**config.mk**
```make
export PLATFORM = ihp-sg13g2
export DESIGN_NAME = if_fetch_ctrl_flat
export DESIGN_NICKNAME = d
export VERILOG_FILES = /design/src/rtl/if_fetch_ctrl_if.sv /design/src/rtl/if_fetch_ctrl.sv /design/src/flat_wrapper.sv
export SDC_FILE = /design/constraint.sdc
export NUM_CORES = 1
export LEC_CHECK = 0
export ABC_AREA = 1
export ABC_CLOCK_PERIOD_IN_PS = 3150
export BUFFER_PORTS_ARGS = -buffer_cell sg13g2_buf_2
export CAP_MARGIN = 25
export CELL_PAD_IN_SITES_DETAIL_PLACEMENT = 0
export CELL_PAD_IN_SITES_GLOBAL_PLACEMENT = 1
export CORE_ASPECT_RATIO = 1.1
export CORE_MARGIN = 22
export CORE_UTILIZATION = 41
export DETAILED_ROUTE_END_ITERATION = 10
export GPL_ROUTABILITY_DRIVEN = 0
export PLACE_DENSITY_LB_ADDON = 0.3
export RECOVER_POWER = 100
export SLEW_MARGIN = 20
export SYNTH_ARGS = -nofsm -noshare
export SYNTH_HDL_FRONTEND = slang
export SYNTH_SLANG_ARGS = --single-unit
```
**constraint.sdc**
```tcl
create_clock -name clk -period 3.15 [get_ports clk]
set_input_delay 0.4725 -clock clk [delete_from_list [all_inputs] [get_ports clk]]
set_output_delay 0.4725 -clock clk [all_outputs]
set_load 0.05 [all_outputs]
```
**src/rtl/if_fetch_ctrl_if.sv**
```systemverilog
// Fetch-stage bus: hazard/EX control inputs in, SRAM request and IF/ID
// select out. The master side is the fetch controller.
interface if_fetch_ctrl_if;
  logic        stall;
  logic        redirect;
  logic [31:0] redirect_pc;
  logic        im_req;
  logic [31:0] im_addr;
  logic [31:0] pc;
  logic [1:0]  instr_sel;

  modport master (
    input  stall, redirect, redirect_pc,
    output im_req, im_addr, pc, instr_sel
  );

  modport slave (
    output stall, redirect, redirect_pc,
    input  im_req, im_addr, pc, instr_sel
  );
endinterface

```
**src/rtl/if_fetch_ctrl.sv**
```systemverilog
// Instruction-fetch control: owns the architectural PC, issues SRAM reads,
// and selects live data or NOP for the IF/ID register. Outputs are a
// combinational function of the registered state and the current
// stall/redirect, so the SRAM sees the new address in the same cycle.
module if_fetch_ctrl #(
  parameter logic [31:0] RESET_PC = 32'h0000_0000
) (
  input  logic          clk,
  input  logic          rst,
  if_fetch_ctrl_if.master bus
);

  localparam logic [1:0] SEL_LIVE = 2'b00;
  localparam logic [1:0] SEL_NOP  = 2'b10;

  typedef enum logic [1:0] {
    ST_RESET = 2'd0,
    ST_BOOT  = 2'd1,
    ST_RUN   = 2'd2
  } state_t;

  state_t      state_reg;
  state_t      state_next;
  logic [31:0] pc_reg;
  logic [31:0] pc_next;
  logic [31:0] pc_id;
  logic        flush_d;
  logic        flush_next;
  logic        req_next;
  logic [31:0] fetch_addr;
  logic [1:0]  sel_next;
  logic [31:0] target;

  // Redirect targets are forced to word alignment.
  assign target = bus.redirect_pc & ~32'd3;

  // State register; any low rst cycle returns everything to the reset image.
  always_ff @(posedge clk) begin
    if (!rst) begin
      state_reg <= ST_RESET;
      pc_reg    <= RESET_PC;
      pc_id     <= RESET_PC;
      flush_d   <= 1'b0;
    end else begin
      state_reg <= state_next;
      pc_reg    <= pc_next;
      pc_id     <= fetch_addr;  // tracks the PC that lands in ID next cycle
      flush_d   <= flush_next;
    end
  end

  // Next-state, fetch address and IF/ID select.
  always_comb begin
    state_next = state_reg;
    pc_next    = pc_reg;
    flush_next = 1'b0;
    req_next   = 1'b0;
    fetch_addr = RESET_PC;
    sel_next   = SEL_NOP;
    case (state_reg)
      ST_RESET: begin
        state_next = ST_BOOT;
      end
      ST_BOOT: begin
        // SRAM output is not valid yet, so ID still gets a bubble.
        req_next   = 1'b1;
        fetch_addr = pc_reg;
        pc_next    = pc_reg + 32'd4;
        state_next = ST_RUN;
      end
      ST_RUN: begin
        req_next = 1'b1;
        if (bus.redirect) begin
          // Redirect beats stall; this fetch is killed next cycle via flush_d.
          fetch_addr = pc_reg;
          pc_next    = target;
          flush_next = 1'b1;
        end else if (bus.stall) begin
          // Re-read the ID instruction so the SRAM output stays valid.
          fetch_addr = pc_id;
        end else begin
          fetch_addr = pc_reg;
          pc_next    = pc_reg + 32'd4;
        end
        sel_next = (bus.redirect || flush_d) ? SEL_NOP : SEL_LIVE;
      end
      default: begin
        state_next = ST_RESET;
      end
    endcase
  end

  assign bus.im_req    = req_next;
  assign bus.im_addr   = fetch_addr;
  assign bus.pc        = fetch_addr;
  assign bus.instr_sel = sel_next;

endmodule
```
**src/flat_wrapper.sv**
```systemverilog
// flat-port wrapper written by rule: the top's interface ports become plain ports
module if_fetch_ctrl_flat 
#(
  parameter logic [31:0] RESET_PC = 32'h0000_0000
)
  (clk, rst, bus_stall, bus_redirect, bus_redirect_pc, bus_im_req, bus_im_addr, bus_pc, bus_instr_sel);
  if_fetch_ctrl_if bus_i ();
  input  logic clk;
  input  logic rst;
  input wire logic [$bits(bus_i.stall)-1:0] bus_stall;
  input wire logic [$bits(bus_i.redirect)-1:0] bus_redirect;
  input wire logic [$bits(bus_i.redirect_pc)-1:0] bus_redirect_pc;
  output wire logic [$bits(bus_i.im_req)-1:0] bus_im_req;
  output wire logic [$bits(bus_i.im_addr)-1:0] bus_im_addr;
  output wire logic [$bits(bus_i.pc)-1:0] bus_pc;
  output wire logic [$bits(bus_i.instr_sel)-1:0] bus_instr_sel;
  assign bus_i.stall = bus_stall;
  assign bus_i.redirect = bus_redirect;
  assign bus_i.redirect_pc = bus_redirect_pc;
  assign bus_im_req = bus_i.im_req;
  assign bus_im_addr = bus_i.im_addr;
  assign bus_pc = bus_i.pc;
  assign bus_instr_sel = bus_i.instr_sel;
  if_fetch_ctrl #(.RESET_PC(RESET_PC)) u_core (.clk(clk), .rst(rst), .bus(bus_i));
endmodule
```
### Word-level counts from Yosys, hierarchy flattened

Index checks and enable logic that the tools add are counted.

| word-level totals | value |
|---|---|
| register bits | 67 |
| input port bits | 36 |
| output and inout bits | 67 |

| cells by class | value |
|---|---|
| add/subtract/negate cells | 1 |
| equality and inequality tests | 3 |
| mux-type cells | 11 |
| reductions and logical operators | 6 |

Operators by type and width:

| cell | number |
|---|---|
| two-way mux 32 bit | 4 |
| case mux 32 bit (2 select lines) | 2 |
| adder 32 x 3 -> 32 bit, second input constant | 1 |
| case mux 2 bit (3 select lines) | 1 |
| two-way mux 2 bit | 2 |
| AND reduction 2 bit | 2 |
| inequality test 3 bit, second input constant | 1 |
| == test 2 x 1 -> 1 bit, second input constant | 1 |
| == test 2 bit, second input constant | 1 |
| zero test 2 bit | 1 |
| two-way mux 1 bit | 2 |
| nonzero test 2 bit | 1 |
| OR reduction 2 bit | 1 |
| logical OR 1 bit | 1 |

### Logic depth before layout (Yosys ltp)

Gate-level depths: netlist of run 1.

| depth | value |
|---|---|
| word-level depth | 4 |
| gate-level depth with buffers | 17 |
| gate-level depth less buffers | 17 |

### Least setup slack after synthesis of run 1

OpenSTA, ideal clock, no wires.

| path | value |
|---|---|
| kind | register -> register |
| start point | register u_core.pc_reg[3] |
| end point | register u_core.pc_reg[31] |
| setup time | 0.126 ns |
| arrival time | 2.103 ns |
| required time | 3.024 ns |
| slack | 0.921 ns |
| cell stages (with the launch flop) | 18 |
| buffers on the path | 0 |
| path through | dfrbpq_1 > nand2_2 > nor3_2 > nand4_1 > nor3_2 > nand4_1 > nor3_2 > nand4_1 > nor3_2 > nand3_1 > nor3_2 > nand3_1 > nor3_2 > nand2_2 > nand2_1 > nand3_1 > nand2_1 > a21oi_2 |

| on the way | value |
|---|---|
| longest elaborated chain between the ends | 4 |

RTL lines:

| what | RTL line | source |
|---|---|---|
| from (decl) | if_fetch_ctrl.sv:24 | `logic [31:0] pc_reg;` |
| from (signal assigned) | if_fetch_ctrl.sv:46 | `pc_reg <= pc_next;` |
| adder 32 x 3 -> 32 bit (*) | if_fetch_ctrl.sv:68, if_fetch_ctrl.sv:83 |  |
| two-way mux 32 bit | if_fetch_ctrl.sv:78 | `end else if (bus.stall) begin` |
| two-way mux 32 bit | if_fetch_ctrl.sv:73 | `if (bus.redirect) begin` |
| case mux 32 bit (2 select lines) (*) | if_fetch_ctrl.sv:60 | `case (state_reg)` |

Every way passes the cells marked *; elsewhere a longest branch is shown, timed or not. The select of a mux whose other input is x is not followed.
A chain may end at the register's enable or synchronous reset.

### Worst setup path in the final report of run 1

Same ends and word-level chain as after synthesis.

==> run metrics, run 1 <==
cells along the critical path nand2_2 > nor3_2 > nand4_1 > nor3_1 > nand4_1 > nor3_1 > nand4_1 > nor3_2 > nand3_1 > nor3_2 > nand3_1 > nor3_2 > nand3_1 > nand3_1 > nand2_1 > a21oi_2; Slew headroom about nine tenths; share of cells above drive strength 1 just over 9%; Clock Power Share between 30% and 40%; count of final setup violators 0; count of cell types in the netlist 24; P_sw a little over 500 uW; max-fanout violation count 1; clock buffer depth 2; most frequent cells in the layout nand2_1, buf_1, dfrbpq_1, tiehi, a21oi_1; grt ovf 0; Mapped Cells around 450; pwr/cell area ~280 nW/um^2; Hold Crit Class flop to flop; # diodes 0; Max Slew Vio Count 0; gr usage total under 10%; maxcap violations 0; Hold Slack about 0.28 ns; Clock transition at path regs ~0.030 ns; 1st-iter DRT viols around 90; TNS Setup 0 ns; Hold Violations, Final 0; Nets 637; clk root buf buf_4; clk_skew roughly 0.0034 ns; via-per-instance ratio 5.01; highest metal used Metal4; postcts setup bufs 0; Seq cells post-synth 65; Crit Path Max Fanout 4; height of the die 174 um; Crit path arrival time roughly 3 ns; detailed-route via count just over 3000; LEAKAGE 479 nW; total wire length around 14 mm; max reg flops 32; DRT Pass-1 Iters 4; combinational power share between 10 and 15%; Sw Ratio 23.7%; Post-CTS Resized 0; # DRC 0; site row count 34; Metal3 Routed Length between 5 and 6 mm; Post-DP HPWL between 10 and 15 mm; Tcrit/Tclk final 88.7%; largest net degree at the start of global routing 17; CP peak stage delay around 0.24 ns; Initial Util roughly two fifths; first-pass GRT wire length between 20 and 25 mm; crit-path leading delay family simple AND/OR/NAND/NOR gates; H-tree depth 4; die area around 28000 sq um; Antenna Nets Post-Route 0; initial antenna violation count 0; Int Pwr ~1.7 mW; sequential share of the synthesized area between 50% and 60%; Setup crit start kind flop; Worst Setup End Kind flop; Worst-Skew Late Latency 0.33 ns; FMAX ~360 MHz; Post-CTS Hold Fix Bufs 0; Seq pwr share 55.1%; status finished with violations; CTS Buf Count 17; post-synthesis cell area approximately 6300 sq um; Crit Path Class flop to flop; number of I/O pins slightly above 100; IO Port Bufs slightly below 100; Yosys Warn Count 1; vias in the first global route between 3000 and 4000; chip width 162 um; area delta synth->final 23.7%; minimum clock period between 2 and 3 ns; IR Drop Worst-Case VDD between 10000 and 15000 uV; Worst Max-Slew Pin Slew 0.274 ns; WP buf/inv 0; failing checks max-fanout violations; n_taps 0; Metal4 wire length 137 um; RSZ-0062 raised after global routing false; commonest non-fill, non-tap cell in the layout nand2_1; CORE AREA about 15000 sq um; CP required approximately 3.4 ns; WL/cell roughly 22 um; Routed Metal2 length 7.64 mm; Mean Syn Cell Area approximately 14 sq um; CTS tree built; clock sink count 65; CP max-delay cell nand4_1
power groups by stage:
stage	clock, mW	combinational, mW	sequential (mW)
2_1_floorplan	0	0.237	1.21
6_report	0.653	0.325	1.20
5_1_grt	0.704	0.362	1.21
3_3_place_gp	0	0.334	1.21
4_1_cts	0.672	0.340	1.20
3_5_place_dp	0	0.337	1.21
through the flow:
step           setup WS [ns]  cell area [sq um]  power [mW]  util [%]  instances
3_3_place_gp           0.596               7460        1.55      49.2        582
4_1_cts                0.463               7940        2.21      52.3        614
2_1_floorplan          0.921               6770        1.44         -        510
5_1_grt               0.0854               7800        2.27      51.4        614
6_report               0.356               7800        2.18      51.4        614
3_5_place_dp           0.493               7460        1.55      49.2        582
kinds of logic (layout without fill, tap and decap cells):
family                    count (synthesis)  in the layout  share of synthesized area, %
buffers and inverters                    93            197                          9.70
xor gates and xnor gates                  1              1                         0.230
AOI/OAI and AO/OA                        98             98                          15.3
other                                     2             66                         0.230
and+or+nand+nor                         187            187                          24.0
DFF                                      65             65                          50.5
cells in the mapped netlist, drive strengths merged:
master / instances / area (sq um)
nor2: 16 / 116
nand2b: 7 / 63.5
nand3b: 1 / 12.7
o21ai: 13 / 118
buf: 54 / 399
xor2: 1 / 14.5
nand4: 3 / 32.7
a21o: 1 / 12.7
a221oi: 5 / 72.6
nor3: 10 / 134
nand3: 21 / 191
dfrbpq: 65 / 3180
nand2: 117 / 856
tiehi: 1 / 7.26
and2: 3 / 27.2
a22oi: 21 / 228
tielo: 1 / 7.26
nor2b: 9 / 81.6
inv: 39 / 212
a21oi: 58 / 532
worst reg2reg max path, stage delays in order (launching register included):
cell	delay, ns
dfrbpq_1	0.20
nand2_2	0.09
nor3_2	0.14
nand4_1	0.23
nor3_1	0.18
nand4_1	0.24
nor3_1	0.17
nand4_1	0.23
nor3_2	0.16
nand3_1	0.22
nor3_2	0.14
nand3_1	0.19
nor3_2	0.17
nand3_1	0.11
nand3_1	0.06
nand2_1	0.08
a21oi_2	0.06
metal layers:
metal | vias up | track usage, %
Metal5 | - | 0
Metal4 | 0 | 0.159
Metal3 | 25 | 10.4
Metal1 | 1746 | -
Metal2 | 1306 | 16.5
cell type report:
| class | instances | area [sq um] |
|---|---|---|
| Clock inverter | 15 | 81.6 |
| Tie cell | 66 | 479 |
| Timing Repair Buffer | 126 | 973 |
| Clock buffer | 17 | 392 |
| Sequential cell | 65 | 3180 |
| Inverter | 39 | 212 |
| Fill cell | 963 | 7380 |
| Multi-Input combinational cell | 286 | 2480 |
worst paths after layout:
path         slack (ns)           endpoint  cells past startpoint        startpoint
min reg2reg        0.28    u_core.pc_id[0]                      2   u_core.pc_id[0]
min                0.28    u_core.pc_id[0]                      2   u_core.pc_id[0]
max reg2reg        0.36  u_core.pc_reg[31]                     16  u_core.pc_reg[3]
max                0.36  u_core.pc_reg[31]                     16  u_core.pc_reg[3]
No activity file was read; power rests on OpenSTA's default activity.
==> inputs of run 2 (changes only) <==
--- a/config.mk
+++ b/config.mk
@@ -9,11 +9,9 @@
 export ABC_CLOCK_PERIOD_IN_PS = 3150
 export BUFFER_PORTS_ARGS = -buffer_cell sg13g2_buf_2
 export CAP_MARGIN = 25
-export CELL_PAD_IN_SITES_DETAIL_PLACEMENT = 0
-export CELL_PAD_IN_SITES_GLOBAL_PLACEMENT = 1
 export CORE_ASPECT_RATIO = 1.1
 export CORE_MARGIN = 22
-export CORE_UTILIZATION = 41
+export CORE_UTILIZATION = 45
 export DETAILED_ROUTE_END_ITERATION = 10
 export GPL_ROUTABILITY_DRIVEN = 0
 export PLACE_DENSITY_LB_ADDON = 0.3
==> run 2 against run 1 <==
Against the previous run:
- the flow still finishes with violations (max-fanout violations)
- non-clock buffer count did not move
- final cell count did not move
- register-to-register slack improved by 0.09 ns
- cell area barely moved
- critical path depth did not move
- first-iteration DRC count rose by 27%
- wire length fell by 2.6%
- largest power group unchanged
==> run metrics, run 2 (synthesized netlist as in run 1, its figures left out) <==
clock sink count 65; first-pass GRT wire length approximately 20 mm; # diodes 0; highest metal used Metal4; Worst-Skew Late Latency about 0.33 ns; Initial Util a little under half; Hold Violations, Final 0; FMAX 369 MHz; minimum clock period between 2 and 3 ns; number of fill cells 800; number of I/O pins 103; Slew headroom approximately 90%; Routed Metal2 length ~7.5 mm; non-filler cells, final about 610; largest net degree at the start of global routing 17; Post-DP HPWL between 10 and 15 mm; Setup crit start kind flop; max reg flops 32; Crit Path Class flop to flop; Post-Place Setup Slack between 0.5 and 0.6 ns; total wire length between 10 and 15 mm; PnR worst setup slack around 0.44 ns; Placed Area approximately 7500 sq um; # DRC 0; Metal3 Routed Length approximately 5.5 mm; TNS Setup 0 ns; Hold Crit Class flop to flop; height of the die about 170 um; gr usage total 6.88%; failing checks max-fanout violations; via-per-instance ratio 5.12; H-tree depth 4; IR Drop Worst-Case VDD around 3100 uV; CTS Buf Count 17; IO Port Bufs just under 100; Post-CTS Resized 0; detailed-route via count approximately 3100; 1st-iter DRT viols around 120; maxcap violations 0; postcts setup bufs 0; clk root buf buf_4; WL/cell ~21 um; RSZ-0062 raised after global routing false; placed insts slightly below 600; Antenna Nets Post-Route 0; n_taps 0; LEAKAGE roughly 390 nW; most frequent cells in the layout nand2_1, buf_1, dfrbpq_1, tiehi, a21oi_1; design area between 7000 and 8000 sq um; commonest non-fill, non-tap cell in the layout nand2_1; Worst Setup End Kind flop; area delta synth->final 23.9%; Max Slew Vio Count 0; Hold Slack between 0.2 and 0.3 ns; DRT Pass-1 Iters 4; max-fanout violation count 1; Crit path arrival time between 2 and 3 ns; CORE AREA 13600 sq um; CTS tree built; grt ovf 0; count of final setup violators 0; die area 26400 sq um; Worst Max-Slew Pin Slew between 0.2 and 0.3 ns; chip width 157 um; Clock transition at path regs around 0.03 ns; clock buffer depth 2; Nets 637; Metal4 wire length between 200 and 250 um; CP required around 3.4 ns; site row count 32; Post-CTS Hold Fix Bufs 0; pwr/cell area ~280 nW/um^2; initial antenna violation count 0; vias in the first global route about 3200; Tcrit/Tclk final 86.0%; Crit Path Max Fanout 4; share of cells above drive strength 1 a little under a tenth; clk_skew 0.00593 ns; status finished with violations
[run 2: cell count changes in the layout (fill, tap and decap cells not counted)]
| cell | change |
|---|---|
| nor3_1 | -1 |
| nor3_2 | +1 |
[run 2: path summary, 6_finish.rpt]
path / from / to / slack, ns / cells after the start
worst max-delay path: u_core.pc_reg[3] / u_core.pc_reg[31] / 0.44 / 16
worst min register to register: u_core.pc_id[1] / u_core.pc_id[1] / 0.28 / 2
worst min-delay path: u_core.pc_id[1] / u_core.pc_id[1] / 0.28 / 2
worst max register to register: u_core.pc_reg[3] / u_core.pc_reg[31] / 0.44 / 16
[run 2: critical path, cell delays in order, from the launching register on]
cell and delay [ns]:
dfrbpq_1 0.20, nand2_2 0.08, nor3_1 0.21, nand4_1 0.28, nor3_2 0.13, nand4_1 0.23
nor3_2 0.12, nand4_1 0.22, nor3_2 0.15, nand3_1 0.19, nor3_2 0.13, nand3_1 0.19
nor3_2 0.15, nand3_1 0.09, nand3_1 0.06, nand2_1 0.07, a21oi_2 0.06
[run 2: cell type report]
| cell class | count | area (sq um) | area share [%] |
|---|---|---|---|
| timing repair buffer | 126 | 973 | 12.5 |
| multi-input combinational | 286 | 2490 | 31.8 |
| tie | 66 | 479 | 6.14 |
| sequential | 65 | 3180 | 40.8 |
| clock inverter | 15 | 81.6 | 1.05 |
| inverter | 39 | 212 | 2.72 |
| clock buffer | 17 | 392 | 5.02 |
[run 2: metal layers]
layer | track usage [%] | vias up
Metal3 | 10.6 | 49
Metal2 | 17.7 | 1349
Metal4 | 0 | 0
Metal5 | 0 | -
Metal1 | - | 1744
[run 2: through the flow]
stage | power [mW] | utilization (%)
2_1_floorplan | 1.44 | -
3_3_place_gp | 1.54 | 54.9
3_5_place_dp | 1.55 | 54.9
4_1_cts | 2.20 | 58.4
5_1_grt | 2.26 | 57.5
6_report | 2.17 | 57.5
[run 2: where the power goes]
| group | switching (mW) | internal [mW] |
|---|---|---|
| clock | 0.245 | 0.396 |
| combinational | 0.237 | 0.0866 |
| sequential | 0.0224 | 1.18 |
| total | 0.504 | 1.66 |
==> inputs of run 3 (changes only) <==
--- a/config.mk
+++ b/config.mk
@@ -6,7 +6,7 @@
 export NUM_CORES = 1
 export LEC_CHECK = 0
 export ABC_AREA = 1
-export ABC_CLOCK_PERIOD_IN_PS = 3150
+export ABC_CLOCK_PERIOD_IN_PS = 2600
 export BUFFER_PORTS_ARGS = -buffer_cell sg13g2_buf_2
 export CAP_MARGIN = 25
 export CORE_ASPECT_RATIO = 1.1
==> constraint.sdc (replaced) <==
create_clock -name clk -period 2.6 [get_ports clk]
set_input_delay 0.39 -clock clk [delete_from_list [all_inputs] [get_ports clk]]
set_output_delay 0.39 -clock clk [all_outputs]
set_load 0.05 [all_outputs]
==> run 3 against run 2 <==
Against the previous run:
- the flow still finishes with violations (max-fanout violations)
- sequential share of layout area decreased by 0.87 points
- first-iteration DRC count is 23% higher
- non-clock buffer count is 6 higher
- critical path depth up 2
- core utilization grew 1.3 points
==> run metrics, run 3 (synthesized netlist as in run 1, its figures left out) <==
max reg flops 32; # DRC 0; R2R setup slack just under 0.2 ns; Setup crit start u_core.pc_reg[3]; commonest non-fill, non-tap cell in the layout nand2_1; clock buffer depth 2; Worst-Skew Late Latency roughly 0.33 ns; die area 26400 sq um; FMAX between 400 and 500 MHz; vias in the first global route between 3000 and 4000; grt ovf 0; most frequent cells in the layout nand2_1, buf_2, tiehi; Tcrit/Tclk final between 90 and 100%; Nets about 640; maxcap violations 0; Initial Util between 40% and 50%; Metal4 wire length between 300 and 400 um; Max Slew Vio Count 0; Antenna Nets Post-Route 0; status finished with violations; RR Endpoint u_core.pc_reg[31]; Slew headroom 90.1%; clk root buf buf_4; CTS Buf Count 17; Hold Slack between 0.2 and 0.3 ns; WL/cell between 20 and 25 um; pwr/cell area about 330 nW/um^2; Sw Ratio roughly a quarter; Clock transition at path regs 0.03 ns; R2R cell count 18; Worst Setup End Kind flop; number of I/O pins around 100; number of fill cells around 770; n_taps 0; count of final setup violators 0; Seq pwr share a little under three fifths; area of the multi-input gates between 2000 and 2500 sq um; first-pass GRT wire length 20.2 mm; Int Pwr 2.03 mW; Clock Power Share about 29%; IO Port Bufs 99; height of the die about 170 um; Hold Violations, Final 0; 1st-iter DRT viols ~140; CP endpoint u_core.pc_reg[31]; largest net degree at the start of global routing 17; gr usage total approximately 7%; total wire length roughly 13 mm; max-fanout violation count 1; P_sw just over 600 uW; register area 3190 sq um; clock sink count 65; CP required between 2 and 3 ns; Setup crit start kind flop; Crit path arrival time around 2.6 ns; DRT Pass-1 Iters 4; Crit Path Max Fanout 4; detailed-route via count ~3200; minimum clock period roughly 2.4 ns; failing checks max-fanout violations; Metal3 Routed Length approximately 5.5 mm; via-per-instance ratio a little over 5; # diodes 0; chip width between 150 and 200 um; combinational power share about 15%; Routed Metal2 length around 7.5 mm; CORE AREA between 10000 and 15000 sq um; share of cells above drive strength 1 20.6%; site row count 32; CTS tree built; area delta synth->final 26.8%; fin util approximately three fifths; Hold Crit Class primary input to flop; RSZ-0062 raised after global routing true; IR Drop Worst-Case VDD ~5700 uV; H-tree depth 4; Worst Max-Slew Pin Slew between 0.2 and 0.25 ns; initial antenna violation count 0; Crit Path Class flop to flop; R2R Path Start u_core.pc_reg[3]; Post-DP HPWL 10.6 mm; clk_skew ~0.0036 ns; LEAKAGE just under 400 nW
-- run 3: cell types whose count changed in the layout (fill, tap and decap cells not counted), sizes merged --
cell,previous run,this run
buf,143,149
-- run 3: how the worst min path moves through the flow --
stage / startpoint / to / slack (ns) / cells after the start
floorplan: u_core.pc_id[0] / u_core.pc_id[0] / 0.26 / 2
global placement: u_core.pc_id[0] / u_core.pc_id[0] / 0.27 / 2
detailed placement: u_core.pc_id[0] / u_core.pc_id[0] / 0.28 / 2
CTS: bus_redirect_pc[2] / u_core.pc_reg[2] / 0.24 / 3
global route: bus_redirect_pc[2] / u_core.pc_reg[2] / 0.24 / 3
finish: bus_redirect_pc[2] / u_core.pc_reg[2] / 0.25 / 3
-- run 3: layer usage --
layer	vias to the layer above	global-route usage, %	part of all wire (%)
Metal1	1760	-	-
Metal2	1393	17.9	56
Metal3	60	10.2	41
Metal5	-	0	0
Metal4	0	0.0518	2.3
-- run 3: worst max-delay path, cell delays in order (launching register included) --
cell and delay [ns]:
dfrbpq_2 0.19, nand2_2 0.08, nor3_2 0.14, nand4_1 0.18, nor3_2 0.13, nand4_1 0.17
nor3_2 0.12, nand4_1 0.10, buf_2 0.12, nor3_2 0.11, nand3_1 0.11, buf_4 0.10
nor3_2 0.10, nand3_1 0.18, nor3_2 0.15, nand3_1 0.10, nand3_1 0.06, nand2_1 0.07
a21oi_2 0.06
-- run 3: layout make-up --
cell class / count / area share, %
Clock buffer: 17 / 4.90
Clock inverter: 15 / 1.02
Inverter: 39 / 2.66
Multi-Input combinational cell: 286 / 31.2
Sequential cell: 65 / 39.9
Tie cell: 66 / 5.99
Timing Repair Buffer: 132 / 14.3
-- run 3: power by group through the flow --
stage	Clock [mW]	Sequential, mW	Combinational, mW
global route	0.839	1.46	0.450
floorplan	0	1.46	0.287
finish	0.779	1.46	0.408
global placement	0	1.47	0.400
detailed placement	0	1.47	0.412
CTS	0.795	1.46	0.413
-- run 3: what timing repair did --
action                                  4_1_cts  5_1_grt
setup buffers                                 0        3
endpoints found under the setup margin        0        3
resized for setup                             0        3
hold buffers                                  0        0
-- run 3: through the flow --
stage | cell area (sq um) | power (mW) | instances | TNS (ns) | setup slack (ns)
after floorplan | 6770 | 1.75 | 510 | 0 | 0.371
final | 7990 | 2.65 | 620 | 0 | 0.193
after global routing | 7990 | 2.75 | 620 | -0.0369 | -0.0369
after CTS | 7960 | 2.66 | 617 | 0 | 0.100
after detailed placement | 7490 | 1.88 | 585 | 0 | 0.131
after global placement | 7490 | 1.87 | 585 | 0 | 0.227
